--- src/rtl/fifo_arb_pkg.sv ---
// Shared types and counter widths for the FIFO write-port arbiter.
package fifo_arb_pkg;

   typedef enum logic [1:0] {
      IDLE    = 2'd0,
      SETTLE  = 2'd1,
      BURST   = 2'd2,
      RELEASE = 2'd3
   } arb_state_t;

   localparam int unsigned WORD_CNT_W   = 8;
   localparam int unsigned SETTLE_CNT_W = 4;

endpackage

--- src/rtl/rr_pick2.sv ---
// Two-way round-robin selector: favours the requester that did not win last.
module rr_pick2 (
   input  logic [1:0] req,
   input  logic       last_winner,
   output logic       winner,
   output logic       any_req
);

   logic other;

   assign other   = ~last_winner;
   assign any_req = |req;

   always_comb begin
      winner = last_winner;
      if (req[other]) begin
         winner = other;
      end
   end

endmodule

--- src/rtl/fifo_wr_arbiter.sv ---
// Round-robin burst arbiter sharing the FIFO write port between two producers,
// with a settle gap before each grant and almost_full back-pressure.
module fifo_wr_arbiter
   import fifo_arb_pkg::*;
#(
   parameter int unsigned DATA_W        = 8,
   parameter int unsigned BURST_LEN     = 16,
   parameter int unsigned SETTLE_CYCLES = 4
) (
   input  logic              sys_clk,
   input  logic              sys_rst,
   input  logic [1:0]        req,
   input  logic [1:0]        wr_valid,
   input  logic [DATA_W-1:0] wr_data0,
   input  logic [DATA_W-1:0] wr_data1,
   output logic [1:0]        grant,
   output logic [1:0]        wr_ack,
   input  logic              almost_full,
   input  logic              full,
   output logic              fifo_wr_en,
   output logic [DATA_W-1:0] fifo_wdata,
   output logic              busy
);

   localparam logic [WORD_CNT_W:0]   BURST_LIM  = (WORD_CNT_W+1)'(BURST_LEN);
   localparam logic [SETTLE_CNT_W:0] SETTLE_LIM = (SETTLE_CNT_W+1)'(SETTLE_CYCLES);

   arb_state_t              state, state_nxt;
   logic                    winner, winner_nxt;
   logic                    last_winner, last_winner_nxt;
   logic [WORD_CNT_W-1:0]   word_cnt, word_cnt_nxt;
   logic [SETTLE_CNT_W-1:0] settle_cnt, settle_cnt_nxt;
   logic [1:0]              grant_nxt;
   logic                    wr_en_nxt;
   logic [DATA_W-1:0]       wdata_nxt;
   logic                    busy_nxt;

   logic                    pick;
   logic                    any_req;
   logic                    accept_ok;
   logic                    accept;
   logic                    settle_done;
   logic                    burst_last;
   logic [DATA_W-1:0]       sel_data;

   rr_pick2 u_rr_pick2 (
      .req         (req),
      .last_winner (last_winner),
      .winner      (pick),
      .any_req     (any_req)
   );

   assign accept_ok   = (state == BURST) & ~almost_full & ~full;
   assign wr_ack      = grant & wr_valid & {2{accept_ok}};
   assign accept      = |wr_ack;
   assign sel_data    = winner ? wr_data1 : wr_data0;
   assign settle_done = ({1'b0, settle_cnt} + (SETTLE_CNT_W+1)'(1)) >= SETTLE_LIM;
   assign burst_last  = ({1'b0, word_cnt} + (WORD_CNT_W+1)'(1)) >= BURST_LIM;

   // Next-state and registered-output decode
   always_comb begin
      state_nxt       = state;
      winner_nxt      = winner;
      last_winner_nxt = last_winner;
      word_cnt_nxt    = word_cnt;
      settle_cnt_nxt  = settle_cnt;
      grant_nxt       = grant;
      wr_en_nxt       = accept;
      wdata_nxt       = accept ? sel_data : fifo_wdata;

      case (state)
         IDLE: begin
            grant_nxt = 2'b00;
            if (any_req & ~almost_full & ~full) begin
               winner_nxt     = pick;
               settle_cnt_nxt = '0;
               state_nxt      = SETTLE;
            end
         end
         SETTLE: begin
            if (!req[winner]) begin
               state_nxt = IDLE;
            end else if (settle_done) begin
               grant_nxt    = winner ? 2'b10 : 2'b01;
               word_cnt_nxt = '0;
               state_nxt    = BURST;
            end else begin
               settle_cnt_nxt = settle_cnt + SETTLE_CNT_W'(1);
            end
         end
         BURST: begin
            if (accept) begin
               word_cnt_nxt = word_cnt + WORD_CNT_W'(1);
            end
            // A stall (wr_valid low) neither counts nor ends the burst
            if ((accept & burst_last) | ~req[winner] | almost_full | full) begin
               grant_nxt       = 2'b00;
               last_winner_nxt = winner;
               state_nxt       = RELEASE;
            end
         end
         RELEASE: begin
            grant_nxt = 2'b00;
            state_nxt = IDLE;
         end
         default: begin
            grant_nxt = 2'b00;
            state_nxt = IDLE;
         end
      endcase

      busy_nxt = (state_nxt != IDLE);
   end

   // State and output registers; reset drops any word in flight
   always_ff @(posedge sys_clk) begin
      if (sys_rst) begin
         state       <= IDLE;
         winner      <= 1'b0;
         last_winner <= 1'b1;
         word_cnt    <= '0;
         settle_cnt  <= '0;
         grant       <= 2'b00;
         fifo_wr_en  <= 1'b0;
         fifo_wdata  <= '0;
         busy        <= 1'b0;
      end else begin
         state       <= state_nxt;
         winner      <= winner_nxt;
         last_winner <= last_winner_nxt;
         word_cnt    <= word_cnt_nxt;
         settle_cnt  <= settle_cnt_nxt;
         grant       <= grant_nxt;
         fifo_wr_en  <= wr_en_nxt;
         fifo_wdata  <= wdata_nxt;
         busy        <= busy_nxt;
      end
   end

endmodule

--- config.mk ---
export PLATFORM = asap7
export DESIGN_NAME = fifo_wr_arbiter
export DESIGN_NICKNAME = d
export VERILOG_FILES = /design/src/rtl/fifo_arb_pkg.sv /design/src/rtl/rr_pick2.sv /design/src/rtl/fifo_wr_arbiter.sv
export SDC_FILE = /design/constraint.sdc
export NUM_CORES = 1
export LEC_CHECK = 0
export BUFFER_PORTS_ARGS = -buffer_cell BUFx2_ASAP7_75t_R
export CORE_MARGIN = 0.75
export CORE_UTILIZATION = 50
export CORNER = TC
export CTS_CLUSTER_SIZE = 40
export DETAILED_ROUTE_END_ITERATION = 10
export GPL_TIMING_DRIVEN = 0
export HOLD_SLACK_MARGIN = 12.0
export PLACE_DENSITY = 0.85
export SETUP_SLACK_MARGIN = 40.0
export SLEW_MARGIN = 20
export SYNTH_ARGS = -nofsm -noshare
export SYNTH_HDL_FRONTEND = slang
export SYNTH_SLANG_ARGS = --single-unit
--- constraint.sdc ---
# times in ps, capacitances in fF
create_clock -name sys_clk -period 320 [get_ports sys_clk]
set_input_delay 64 -clock sys_clk [delete_from_list [all_inputs] [get_ports sys_clk]]
set_output_delay 64 -clock sys_clk [all_outputs]
set_load 5 [all_outputs]
### Yosys cells after proc, flatten, opt, wreduce, memory -nomap -nowiden

Cells that the tools add are included.

* register bits: 28
* input port bits: 24
* output and inout port bits: 14
* logic and storage cells: 76

* $add $sub $neg: 4
* $lt $le $gt $ge: 4
* eq/ne operators: 9
* muxes and demuxes: 24
* bitwise logic cells: 14
* reductions and logical operators: 12

Operators with widths (number)
* 8-bit 2-to-1 mux: 4
* 2-bit 2-to-1 mux: 8
* 8-bit case mux with 2 select lines: 1
* 4-bit 2-to-1 mux: 3
* 2-bit inequality test (second input constant): 5
* 8-bit by 1-bit adder with 9-bit output (second input constant): 1
* 9-bit by 5-bit greater-or-equal comparator with 1-bit output (second input constant): 1
* 8-bit by 1-bit adder with 8-bit output (second input constant): 1
* 2-bit case mux with 4 select lines: 1
* 4-bit case mux with 2 select lines: 1
* 4-bit AND reduction: 2
* 2-bit case mux with 3 select lines: 1
* 2-bit nonzero test: 3
* 2-bit OR reduction: 3
* 4-bit by 1-bit adder with 5-bit output (second input constant): 1
* 1-bit AND: 5
* 5-bit by 3-bit greater-or-equal comparator with 1-bit output (second input constant): 1
* 1-bit 2-to-1 mux: 5
* 4-bit by 1-bit adder with 4-bit output (second input constant): 1
* 2-bit AND: 2
* 2-bit equality test (second input constant): 2
* 1-bit by 2-bit less-than comparator with 1-bit output (second input constant): 2
* 1-bit inverter: 4
* 2-bit AND reduction: 2
* other kinds (5): 7

### Longest topological paths before layout

Gate-level depths: netlist of run 1.

* word-level depth: 12
* depth in mapped cells: 6
* depth with buffers taken out: 5

### Hierarchy

A second synthesis of run 1 with hierarchy kept.

* cell total of the unflattened synthesis: 175
* area total of the unflattened synthesis: 22.380 um^2

Modules (own cells, without submodules)
* fifo_wr_arbiter: instances 1, cells each 171, area each 22.030 um^2, sequential area each 8.165 um^2
* rr_pick2: instances 1, cells each 4, area each 0.350 um^2, sequential area each 0.000 um^2

### Worst setup path after synthesis of run 1

Ideal clock, no wire load.

* kind: reg2reg
* from: register word_cnt[2]
* to: register word_cnt[7]
* data arrival time: 241.7 ps
* required time: 305.8 ps
* slack: 64.2 ps
* stages on the path, launching flop included: 6
* buffers on the path: 0
* cell sequence: DFFHQNx1 OR4x1 OR2x2 OR5x1 XOR2x2 AND2x4

* longest elaborated chain between the ends: 3

RTL lines
* from (decl): line fifo_wr_arbiter.sv:31 `logic [WORD_CNT_W-1:0] word_cnt, word_cnt_nxt;`
* from (signal assigned): line fifo_wr_arbiter.sv:131 `word_cnt <= word_cnt_nxt;`
* 8-bit by 1-bit adder with 8-bit output: line fifo_wr_arbiter.sv:93 `word_cnt_nxt = word_cnt + WORD_CNT_W'(1);`
* 8-bit 2-to-1 mux: line fifo_wr_arbiter.sv:92 `if (accept) begin`
* 8-bit case mux with 2 select lines: line fifo_wr_arbiter.sv:71 `case (state)`

Every way passes these cells. The select of a mux whose other input is x is not followed.
A chain may end at the register's enable or synchronous reset.

### Worst setup path after layout of run 1

* from: register state[1]
* to: output wr_ack[1]

* longest elaborated chain between the ends: 4

RTL lines
* from (decl): line fifo_wr_arbiter.sv:28 `arb_state_t state, state_nxt;`
* from (signal assigned): line fifo_wr_arbiter.sv:128 `state <= state_nxt;`
* 2-bit equality test: line fifo_wr_arbiter.sv:53 `assign accept_ok = (state == BURST) & ~almost_full & ~full;`
* 1-bit AND (2 in series): line fifo_wr_arbiter.sv:53
* 2-bit AND: line fifo_wr_arbiter.sv:54 `assign wr_ack = grant & wr_valid & {2{accept_ok}};`
* to (decl): line fifo_wr_arbiter.sv:17 `output logic [1:0] wr_ack,`

Every way passes these cells.

==> results of run 1 <==
==> worst max-delay path by stage <==
| stage | from | to |
|---|---|---|
| 3_3_place_gp | almost_full | wr_ack[0] |
| 5_1_grt | state[1]$_SDFF_PP0_ | wr_ack[0] |
| 6_report | state[1]$_SDFF_PP0_ | wr_ack[1] |
| 3_5_place_dp | almost_full | wr_ack[1] |
| 4_1_cts | state[1]$_SDFF_PP0_ | wr_ack[1] |
| 2_1_floorplan | word_cnt[2]$_SDFFE_PP0P_ | word_cnt[7]$_SDFFE_PP0P_ |
==> report_power, final <==
part / switching [mW] / leakage [nW] / internal [mW] / total [mW]
Combinational: 0.0102 / 19.1 / 0.0105 / 0.0207
Clock: 0.0319 / 0.281 / 0.0112 / 0.0431
Sequential: 0.000296 / 6.12 / 0.103 / 0.104
Total: 0.0424 / 25.5 / 0.125 / 0.167
==> through the flow <==
stage	instances	hold WS (ps)	instance area (sq um)	util, %	total power [mW]
6_report	265	27.9	26.5	62.6	0.167
5_1_grt	265	27.7	26.5	62.6	0.171
4_1_cts	263	27.7	26.3	62.2	0.168
3_5_place_dp	255	51.8	25.6	60.5	0.129
3_3_place_gp	255	50.5	25.6	60.5	0.129
2_1_floorplan	171	49.3	21.6	-	0.122
==> registers in the layout (all words and copies together), names as in the netlist <==
| register | flops |
|---|---|
| fifo_wr_en | 1 |
| settle_cnt | 4 |
| grant | 2 |
| word_cnt | 8 |
| state | 2 |
| winner | 1 |
| fifo_wdata | 8 |
| last_winner | 1 |
| busy | 1 |
==> synthesized netlist by cell type <==
library cell,count,area [sq um]
DFFHQNx1,28,8.16
BUFx6f,1,0.146
INVx2,3,0.175
AO32x1,2,0.233
NOR2x1,3,0.262
XOR2x2,2,0.321
OR4x1,3,0.306
AND5x1,2,0.233
INVx1,17,0.744
OAI22x1,1,0.146
AOI22x1,1,0.146
NAND2x1,9,0.787
OR5x1,1,0.117
AO22x1,1,0.131
BUFx2,6,0.437
AOI211x1,2,0.350
OAI21x1,4,0.467
AO21x1,12,1.05
AND2x2,15,1.31
AOI21x1,5,0.583
OA211x2,14,1.63
NAND3x1,1,0.160
AND2x4,2,0.292
OR3x2,1,0.102
NAND2x2,1,0.146
OR2x2,4,0.350
OA21x2,4,0.408
OR3x1,15,1.31
AND4x1,1,0.102
AOI221x1,1,0.204
AND3x1,9,0.787
==> repair_timing <==
item,in CTS,in global routing
setup endpoints to repair,2,3
setup buffers,4,2
gates cloned,0,0
pin swaps,0,0
resized for setup,4,0
==> critical path, stage by stage (launching register included) <==
cell	delay, ps
DFFHQNx1	66
INVx2	13
AND3x1	25
BUFx3	20
AND3x1	24
BUFx3	23
==> layer usage <==
| metal | wire length, um | vias to the layer above | global-route usage [%] |
|---|---|---|---|
| M1 | - | 692 | - |
| M7 | 0 | - | 0 |
| M3 | 185 | 84 | 15.7 |
| M5 | 13 | 0 | 2.86 |
| M6 | 0 | 0 | 0 |
| M4 | 36 | 19 | 2.27 |
| M2 | 162 | 877 | 16.8 |
==> cell type report <==
class	count	area, sq um
inverter	20	0.933
fill	233	15.8
sequential	28	8.16
clock buffer	3	0.219
tap	48	1.40
clock inverter	1	0.0729
buffer	7	0.598
multi-input combinational	116	11.9
timing repair buffer	42	3.18
==> cell families after synthesis <==
kind of cell / Yosys count / synth area share (%)
DFF: 28 / 37.8
and+or+nand+nor: 67 / 29.0
xor gates and xnor gates: 2 / 1.48
AOI/OAI and AO/OA: 47 / 24.8
buffers and inverters: 27 / 6.95
==> impl_metrics.csv, run 1 <==
group,metric,value,unit
run_status,outcome,"completed",
route,vias,1672,
placement,globalplace.congestion,0.521,
worst_setup_path,critPathArrivalTime,225,ps
finish,layout-drive-gt1-share,46.1,%
clock_network,ctsHtreeMaxLevel,1,
min_path,hold_class,"primary input to register",
route,route.detailed.drc,0,
logic_synthesis,syn_nets,195,
floorplanning,ios,38,
worst_setup_path,crit_required,256,ps
sta,fmax,3.46,GHz
global_route,grt_use_total,7.77,%
worst_setup_path,critical_path_class,"register to output pin",
clock_network,cts.sinks,28,
floorplanning,core_area,42.3,sq um
finish,antennaDiodeCount,0,
worst_setup_path,ff2ff_setup_slack,48,ps
logic_synthesis,ys_seq_elements,28,
pwr,p_leak,25.5,nW
floorplanning,die_w,8.07,um
sta,max_slew_margin,78.5,%
finish,finalNetCount,242,
floorplanning,die_y,8.07,um
global_route,grt-ovfl-total,0,
worst_setup_path,r2r-start,"word_cnt[2]$_SDFFE_PP0P_",
sta,tightestPinTransition,68.7,ps
finish,syn_to_final_growth,22.7,%
sta,fin_skew,5.83,ps
logic_synthesis,ys_seq_area_share,37.8,%
sta,rsz0062_at_grt,"true",
worst_setup_path,crit_fanout,3,
clock_network,hold_buffers,0,
sta,final_max_slew_viol_count,0,
worst_setup_path,r2r_end,"word_cnt[7]$_SDFFE_PP0P_",
global_route,grt_max_degree,17,
min_path,min_to,"busy$_SDFF_PP0_",
logic_synthesis,synthCells,171,
logic_synthesis,avgSynthCellArea,0.126,sq um
logic_synthesis,synth-warning-count,1,
pwr,power_density,6310,nW/um^2
logic_synthesis,synth.distinct_cells,31,
floorplanning,start_util,51.0,%
sta,post-route-min-period,289,ps
finish,mostFrequentLayoutCells,"BUFx2, DFFHQNx1, INVx1",
clock_network,cts_tree,"built",
sta,fin_crit_sh,90.4,%
route,detail_route.vias_per_cell,6.31,
global_route,grt_pass1_wl,661,um
logic_synthesis,netlist_area,21.6,sq um
sta,finalSetupViolCount,0,
route,totalWireLength,398,um
worst_setup_path,reg2reg_depth,5,
floorplanning,rows,24,
clock_network,path_clk_slew,49,ps
floorplanning,die_area,65.2,sq um
pwr,ir_worst_vdd,1.57,mV
clock_network,clockBufferDepth,2,
placement,numPortBuffers,36,
run,max_cap_violations,0,
placement,place_ws,46.7,ps
min_path,min-delay-start,"sys_rst",
sta,finalHoldViolations,0,
route,drt_iter0_markers,41,
sta,setup_tns,0,ps
placement,dp_hpwl,302,um
worst_setup_path,crit_path_start_kind,"register",
clock_network,cts_root_buf,"BUFx2",
route,wl_per_cell,1.50,um
min_path,hold-path-cell-count,2,
route,drtAntennaViolNets,0,
finish,mostFrequentLayoutCell,"BUFx2",
route,drt_pre_antenna_iters,2,
global_route,first_global_vias,1633,
worst_setup_path,end_kind,"output pin",
sta,setup_slack,30.7,ps
clock_network,cts-buffers-inserted,3,
clock_network,insertion_delay,54,ps
No activity file was read; power rests on OpenSTA's default activity.
==> run 2: changes to the inputs <==
--- a/config.mk
+++ b/config.mk
@@ -11,3 +11,3 @@
 export CORNER = TC
-export CTS_CLUSTER_SIZE = 40
+export CTS_CLUSTER_SIZE = 30
 export DETAILED_ROUTE_END_ITERATION = 10
@@ -15,2 +15,3 @@
 export HOLD_SLACK_MARGIN = 12.0
+export MAX_ROUTING_LAYER = M5
 export PLACE_DENSITY = 0.85
==> constraint.sdc (replaced) <==
# times in ps, capacitances in fF
create_clock -name sys_clk -period 320 [get_ports sys_clk]
set_input_delay 48 -clock sys_clk [delete_from_list [all_inputs] [get_ports sys_clk]]
set_output_delay 48 -clock sys_clk [all_outputs]
set_load 5 [all_outputs]
==> run 2 against run 1 <==
  * Clock power hardly changed
  * Highest routed layer unchanged
  * Critical path depth is the same
  * Largest cell class unchanged
  * Setup slack improved by 14 ps
  * Final cell count grew 1.1%
  * Core utilization rose by 0.59 points
  * Via count decreased by 0.54%
  * Wire length fell by 0.25%
  * Flip-flop and latch count unchanged
  * First-iteration DRC count decreased by 7.3%
  * Clock-buffer cell count is the same
==> impl_metrics.csv, run 2 (same netlist as run 1, synthesis figures left out) <==
group,metric,value,unit
finish,layout-drive-gt1-share,46.8,%
pwr,intPower,0.125,mW
clock_network,cts_tree,"built",
worst_setup_path,crit_fanout,5,
clock_network,clockBufferDepth,2,
floorplanning,start_util,51.0,%
worst_setup_path,crit_path_start_kind,"register",
route,drt_iter0_markers,38,
pwr,p_seq_share,61.9,%
finish,mostFrequentLayoutCells,"BUFx2, DFFHQNx1, INVx1",
floorplanning,die_area,65.2,sq um
global_route,grt_use_total,10.1,%
sta,fin_crit_sh,86.1,%
clock_network,insertion_delay,53,ps
worst_setup_path,r2r-start,"word_cnt[2]$_SDFFE_PP0P_",
sta,setup_tns,0,ps
placement,placed_cell_area,25.6,sq um
worst_setup_path,critPathArrivalTime,227,ps
clock_network,ctsHtreeMaxLevel,1,
global_route,first_global_vias,1615,
run_status,outcome,"completed",
clock_network,cts-buffers-inserted,3,
global_route,grt-ovfl-total,0,
min_path,hold_class,"primary input to register",
pwr,ir_worst_vdd,1.57,mV
placement,numPortBuffers,36,
worst_setup_path,reg2reg_depth,5,
finish,mostFrequentLayoutCell,"BUFx2",
sta,post-route-min-period,275,ps
floorplanning,core_area,42.3,sq um
sta,finalSetupViolCount,0,
clock_network,cts_root_buf,"BUFx2",
min_path,min-delay-start,"req[0]",
placement,globalplace.congestion,0.563,
pwr,sw_frac_of_total,25.3,%
finish,finalNetCount,245,
global_route,grt_max_degree,17,
floorplanning,die_w,8.07,um
route,wl_per_cell,1.48,um
sta,tightestPinTransition,69.1,ps
sta,fin_skew,5.58,ps
finish,final_core_util,63.2,%
clock_network,path_clk_slew,49,ps
min_path,min_to,"winner$_SDFFE_PP0P_",
run,max_cap_violations,0,
finish,final_cell_area,26.8,sq um
pwr,p_leak,26.0,nW
worst_setup_path,r2r_end,"word_cnt[7]$_SDFFE_PP0P_",
global_route,grt_pass1_wl,661,um
finish,syn_to_final_growth,23.8,%
floorplanning,die_y,8.07,um
placement,dp_hpwl,302,um
placement,dpl.cell_count,255,
sta,fmax,3.63,GHz
finish,stdcell_count,268,
clock_network,cts.sinks,28,
finish,antennaDiodeCount,0,
pwr,p_clk_share,25.7,%
pwr,combinationalPowerShare,12.4,%
worst_setup_path,crit_start,"state[1]$_SDFF_PP0_",
sta,hold_ws,23.8,ps
route,drtAntennaViolNets,0,
route,drt_pre_antenna_iters,2,
min_path,hold-path-cell-count,3,
pwr,p_switching,0.0424,mW
route,vias,1663,
sta,finalHoldViolations,0,
pwr,power_density,6260,nW/um^2
route,totalWireLength,397,um
route,route.detailed.drc,0,
floorplanning,rows,24,
worst_setup_path,critical_path_class,"register to output pin",
finish,largestRegisters,"fifo_wdata: 8 flops, word_cnt: 8 flops, settle_cnt: 4 flops",
sta,rsz0062_at_grt,"true",
worst_setup_path,end_kind,"output pin",
sta,max_slew_margin,78.4,%
worst_setup_path,crit_required,272,ps
sta,final_max_slew_viol_count,0,
worst_setup_path,ff2ff_setup_slack,47,ps
route,detail_route.vias_per_cell,6.21,
floorplanning,ios,38,
[run 2: cell count changes in the layout (fill, tap and decap cells not counted)]
cell,before,now
BUFx2,42,43
BUFx3,9,11
[run 2: area by class of cell]
| class | instances | area (sq um) |
|---|---|---|
| multi-input cells | 116 | 11.9 |
| repair buffers | 45 | 3.43 |
| flip-flops and latches | 28 | 8.16 |
| plain buffers | 7 | 0.598 |
| well taps | 48 | 1.40 |
| fillers | 230 | 15.6 |
| clock buffers | 3 | 0.219 |
| clock inverters | 1 | 0.0729 |
| inverters | 20 | 0.933 |
[run 2: per-layer routing]
metal	wire (um)	GRT usage [%]
M7	0	-
M3	185	15.6
M4	39	2.33
M6	0	-
M2	158	16.8
M5	13	2.79
[run 2: repair_timing]
item | 4_1_cts | 5_1_grt
gates resized for setup | 4 | 0
hold buffers | 1 | 0
endpoints found under the setup margin | 2 | 3
hold endpoints to repair | 1 | 0
setup buffers | 3 | 5
pin swaps | 0 | 1
[run 2: per-stage QoR]
step / power [mW] / setup WS, ps
5_1_grt: 0.171 / 33.4
4_1_cts: 0.168 / 41.7
2_1_floorplan: 0.122 / 64.2
6_report: 0.167 / 44.5
3_3_place_gp: 0.129 / 53.8
3_5_place_dp: 0.129 / 53.7
[run 2: worst max-delay path, stage by stage, from the launching register on]
cell and delay (ps):
DFFHQNx1 66, INVx2 13, AND3x1 25, BUFx3 22
AND3x1 25, BUFx3 23
[run 2: worst max path at each step]
stage / cells after the start / end
after floorplan: 5 / word_cnt[7]$_SDFFE_PP0P_
after global placement: 5 / word_cnt[7]$_SDFFE_PP0P_
after detailed placement: 6 / last_winner$_SDFFE_PP1P_
after CTS: 5 / wr_ack[1]
after global routing: 5 / wr_ack[0]
final: 5 / wr_ack[1]
[run 2: power groups by stage]
stage          clock network [mW]  registers, mW  logic [mW]
2_1_floorplan                   0          0.109      0.0132
3_3_place_gp                    0          0.109      0.0199
3_5_place_dp                    0          0.109      0.0200
4_1_cts                    0.0438          0.104      0.0209
5_1_grt                    0.0458          0.104      0.0219
6_report                   0.0431          0.104      0.0208
==> run 3: changes to the inputs <==
Settings changed: CORE_ASPECT_RATIO from default to 1.1.
==> run 3 against run 2 <==
  * Sequential share of layout area rose by 0.17 points
  * Combinational power barely moved
  * Non-clock buffer count fell by 3
  * Total power rose by 1.5%
  * Via count fell by 1.2%
==> impl_metrics.csv, run 3 (same netlist as run 1, synthesis figures left out) <==
group,metric,value,unit
route,drt_iter0_markers,8,
finish,mostFrequentLayoutCells,"BUFx2, DFFHQNx1, INVx1",
pwr,ir_worst_vdd,1.97,mV
worst_setup_path,cp_top_family,"flip-flops",
floorplanning,die_y,8.39,um
worst_setup_path,crit_required,272,ps
clock_network,insertion_delay,52,ps
route,drt_pre_antenna_iters,3,
floorplanning,die_w,7.77,um
min_path,hold-path-cell-count,2,
floorplanning,core_area,41.9,sq um
floorplanning,start_util,51.5,%
pwr,power_density,6390,nW/um^2
placement,globalplace.congestion,0.575,
finish,final_cell_area,26.6,sq um
clock_network,clockBufferDepth,2,
floorplanning,rows,25,
sta,fmax,3.63,GHz
sta,rsz0062_at_grt,"true",
finish,finalNetCount,242,
route,route.detailed.drc,0,
run,max_cap_violations,0,
worst_setup_path,crit_path_start_kind,"register",
worst_setup_path,critPathArrivalTime,228,ps
global_route,grt-ovfl-total,0,
clock_network,hold_buffers,0,
sta,max_slew_margin,76.8,%
clock_network,cts-buffers-inserted,3,
sta,fin_skew,4.82,ps
global_route,grt_use_total,10.3,%
sta,tightestPinTransition,74.2,ps
clock_network,cts_tree,"built",
sta,finalSetupViolCount,0,
sta,setup_tns,0,ps
min_path,min-delay-start,"sys_rst",
placement,placed_cell_area,25.7,sq um
worst_setup_path,r2r-start,"word_cnt[2]$_SDFFE_PP0P_",
worst_setup_path,crit_buf_inv,3,
floorplanning,ios,38,
finish,multiInputGateArea,11.9,sq um
sta,hold_ws,14.3,ps
global_route,first_global_vias,1665,
worst_setup_path,reg2reg_depth,5,
route,wl_per_cell,1.52,um
clock_network,ctsHtreeMaxLevel,1,
sta,final_max_slew_viol_count,0,
finish,syn_to_final_growth,23.1,%
worst_setup_path,end_kind,"output pin",
sta,post-route-min-period,276,ps
route,dr_wl_m4,31,um
worst_setup_path,crit_fanout,6,
placement,dp_hpwl,308,um
worst_setup_path,cp_slowest_stage_delay,66,ps
min_path,hold_class,"primary input to register",
worst_setup_path,crit_start,"state[1]$_SDFF_PP0_",
route,drt-m2-wl,152,um
finish,largestRegisters,"fifo_wdata: 8 flops, word_cnt: 8 flops, settle_cnt: 4 flops",
worst_setup_path,critical_path_class,"register to output pin",
finish,mostFrequentLayoutCell,"BUFx2",
sta,fin_crit_sh,86.2,%
clock_network,path_clk_slew,46,ps
finish,layout-drive-gt1-share,46.1,%
finish,antennaDiodeCount,0,
run_status,outcome,"completed",
clock_network,cts_root_buf,"BUFx2",
sta,finalHoldViolations,0,
floorplanning,die_area,65.2,sq um
route,detail_route.vias_per_cell,6.15,
finish,register_area,8.16,sq um
route,vias,1643,
placement,numPortBuffers,36,
pwr,p_leak,25.6,nW
route,drtAntennaViolNets,0,
route,totalWireLength,405,um
worst_setup_path,path_cells,"INVx2 -> AND3x1 -> BUFx3 -> AND3x1 -> BUFx3",
worst_setup_path,cp.depth,5,
route,wl_m3,205,um
worst_setup_path,crit_slowest_cell,"DFFHQNx1",
finish,fill_cells,235,
clock_network,cts.sinks,28,
global_route,grt_max_degree,16,
global_route,grt_pass1_wl,665,um
run 3: cell types whose count changed in the layout (fill, tap and decap cells not counted), sizes merged:
cell,previous run,this run
BUF,55,53
INV,21,20
run 3: worst register-to-register path, stage delays in order (launching register included):
cell and delay, ps:
DFFHQNx1 71, OR4x1 57, OR2x2 35, OR5x1 50, XOR2x2 36, AND2x4 18
run 3: worst paths after layout:
kind,end,slack [ps]
worst max-delay path,wr_ack[1],44
worst min-delay path,busy$_SDFF_PP0_,14
worst max register to register,word_cnt[7]$_SDFFE_PP0P_,47
worst min register to register,settle_cnt[1]$_SDFFE_PP0P_,49
run 3: power breakdown:
group | leakage, nW | total (mW) | switching [mW] | internal, mW
registers | 6.12 | 0.104 | 0.000279 | 0.103
logic | 19.1 | 0.0207 | 0.0102 | 0.0105
clock network | 0.341 | 0.0456 | 0.0302 | 0.0154
run 3: area by class of cell:
| type | instances | share of cell area (%) |
|---|---|---|
| Inverter | 20 | 3.51 |
| Clock buffer | 4 | 1.26 |
| Sequential cell | 28 | 30.7 |
| Buffer | 7 | 2.25 |
| Timing Repair Buffer | 42 | 11.9 |
| Tap cell | 50 | 5.48 |
| Multi-Input combinational cell | 116 | 44.9 |
run 3: metal layers:
layer / vias up / track usage (%) / part of all wire, %
M1: 692 / - / -
M5: 0 / 2.55 / 3.7
M2: 849 / 17.1 / 38
M7: - / - / 0
M4: 21 / 1.83 / 7.7
M3: 81 / 16.9 / 51
M6: 0 / - / 0
run 3: repair_timing:
item | in CTS | in global routing
gates resized for setup | 3 | 1
endpoints found under the setup margin | 2 | 2
hold endpoints to repair | 0 | 0
cloned | 0 | 0
setup buffers | 3 | 3
run 3: metrics by stage:
stage	utilization (%)	power, mW	setup slack [ps]	cells
after floorplan	-	0.122	64.2	171
after global placement	61.3	0.129	53.6	257
after detailed placement	61.3	0.129	53.6	257
after CTS	62.8	0.171	40.0	264
after global routing	63.5	0.174	35.5	267
final	63.5	0.170	44.2	267
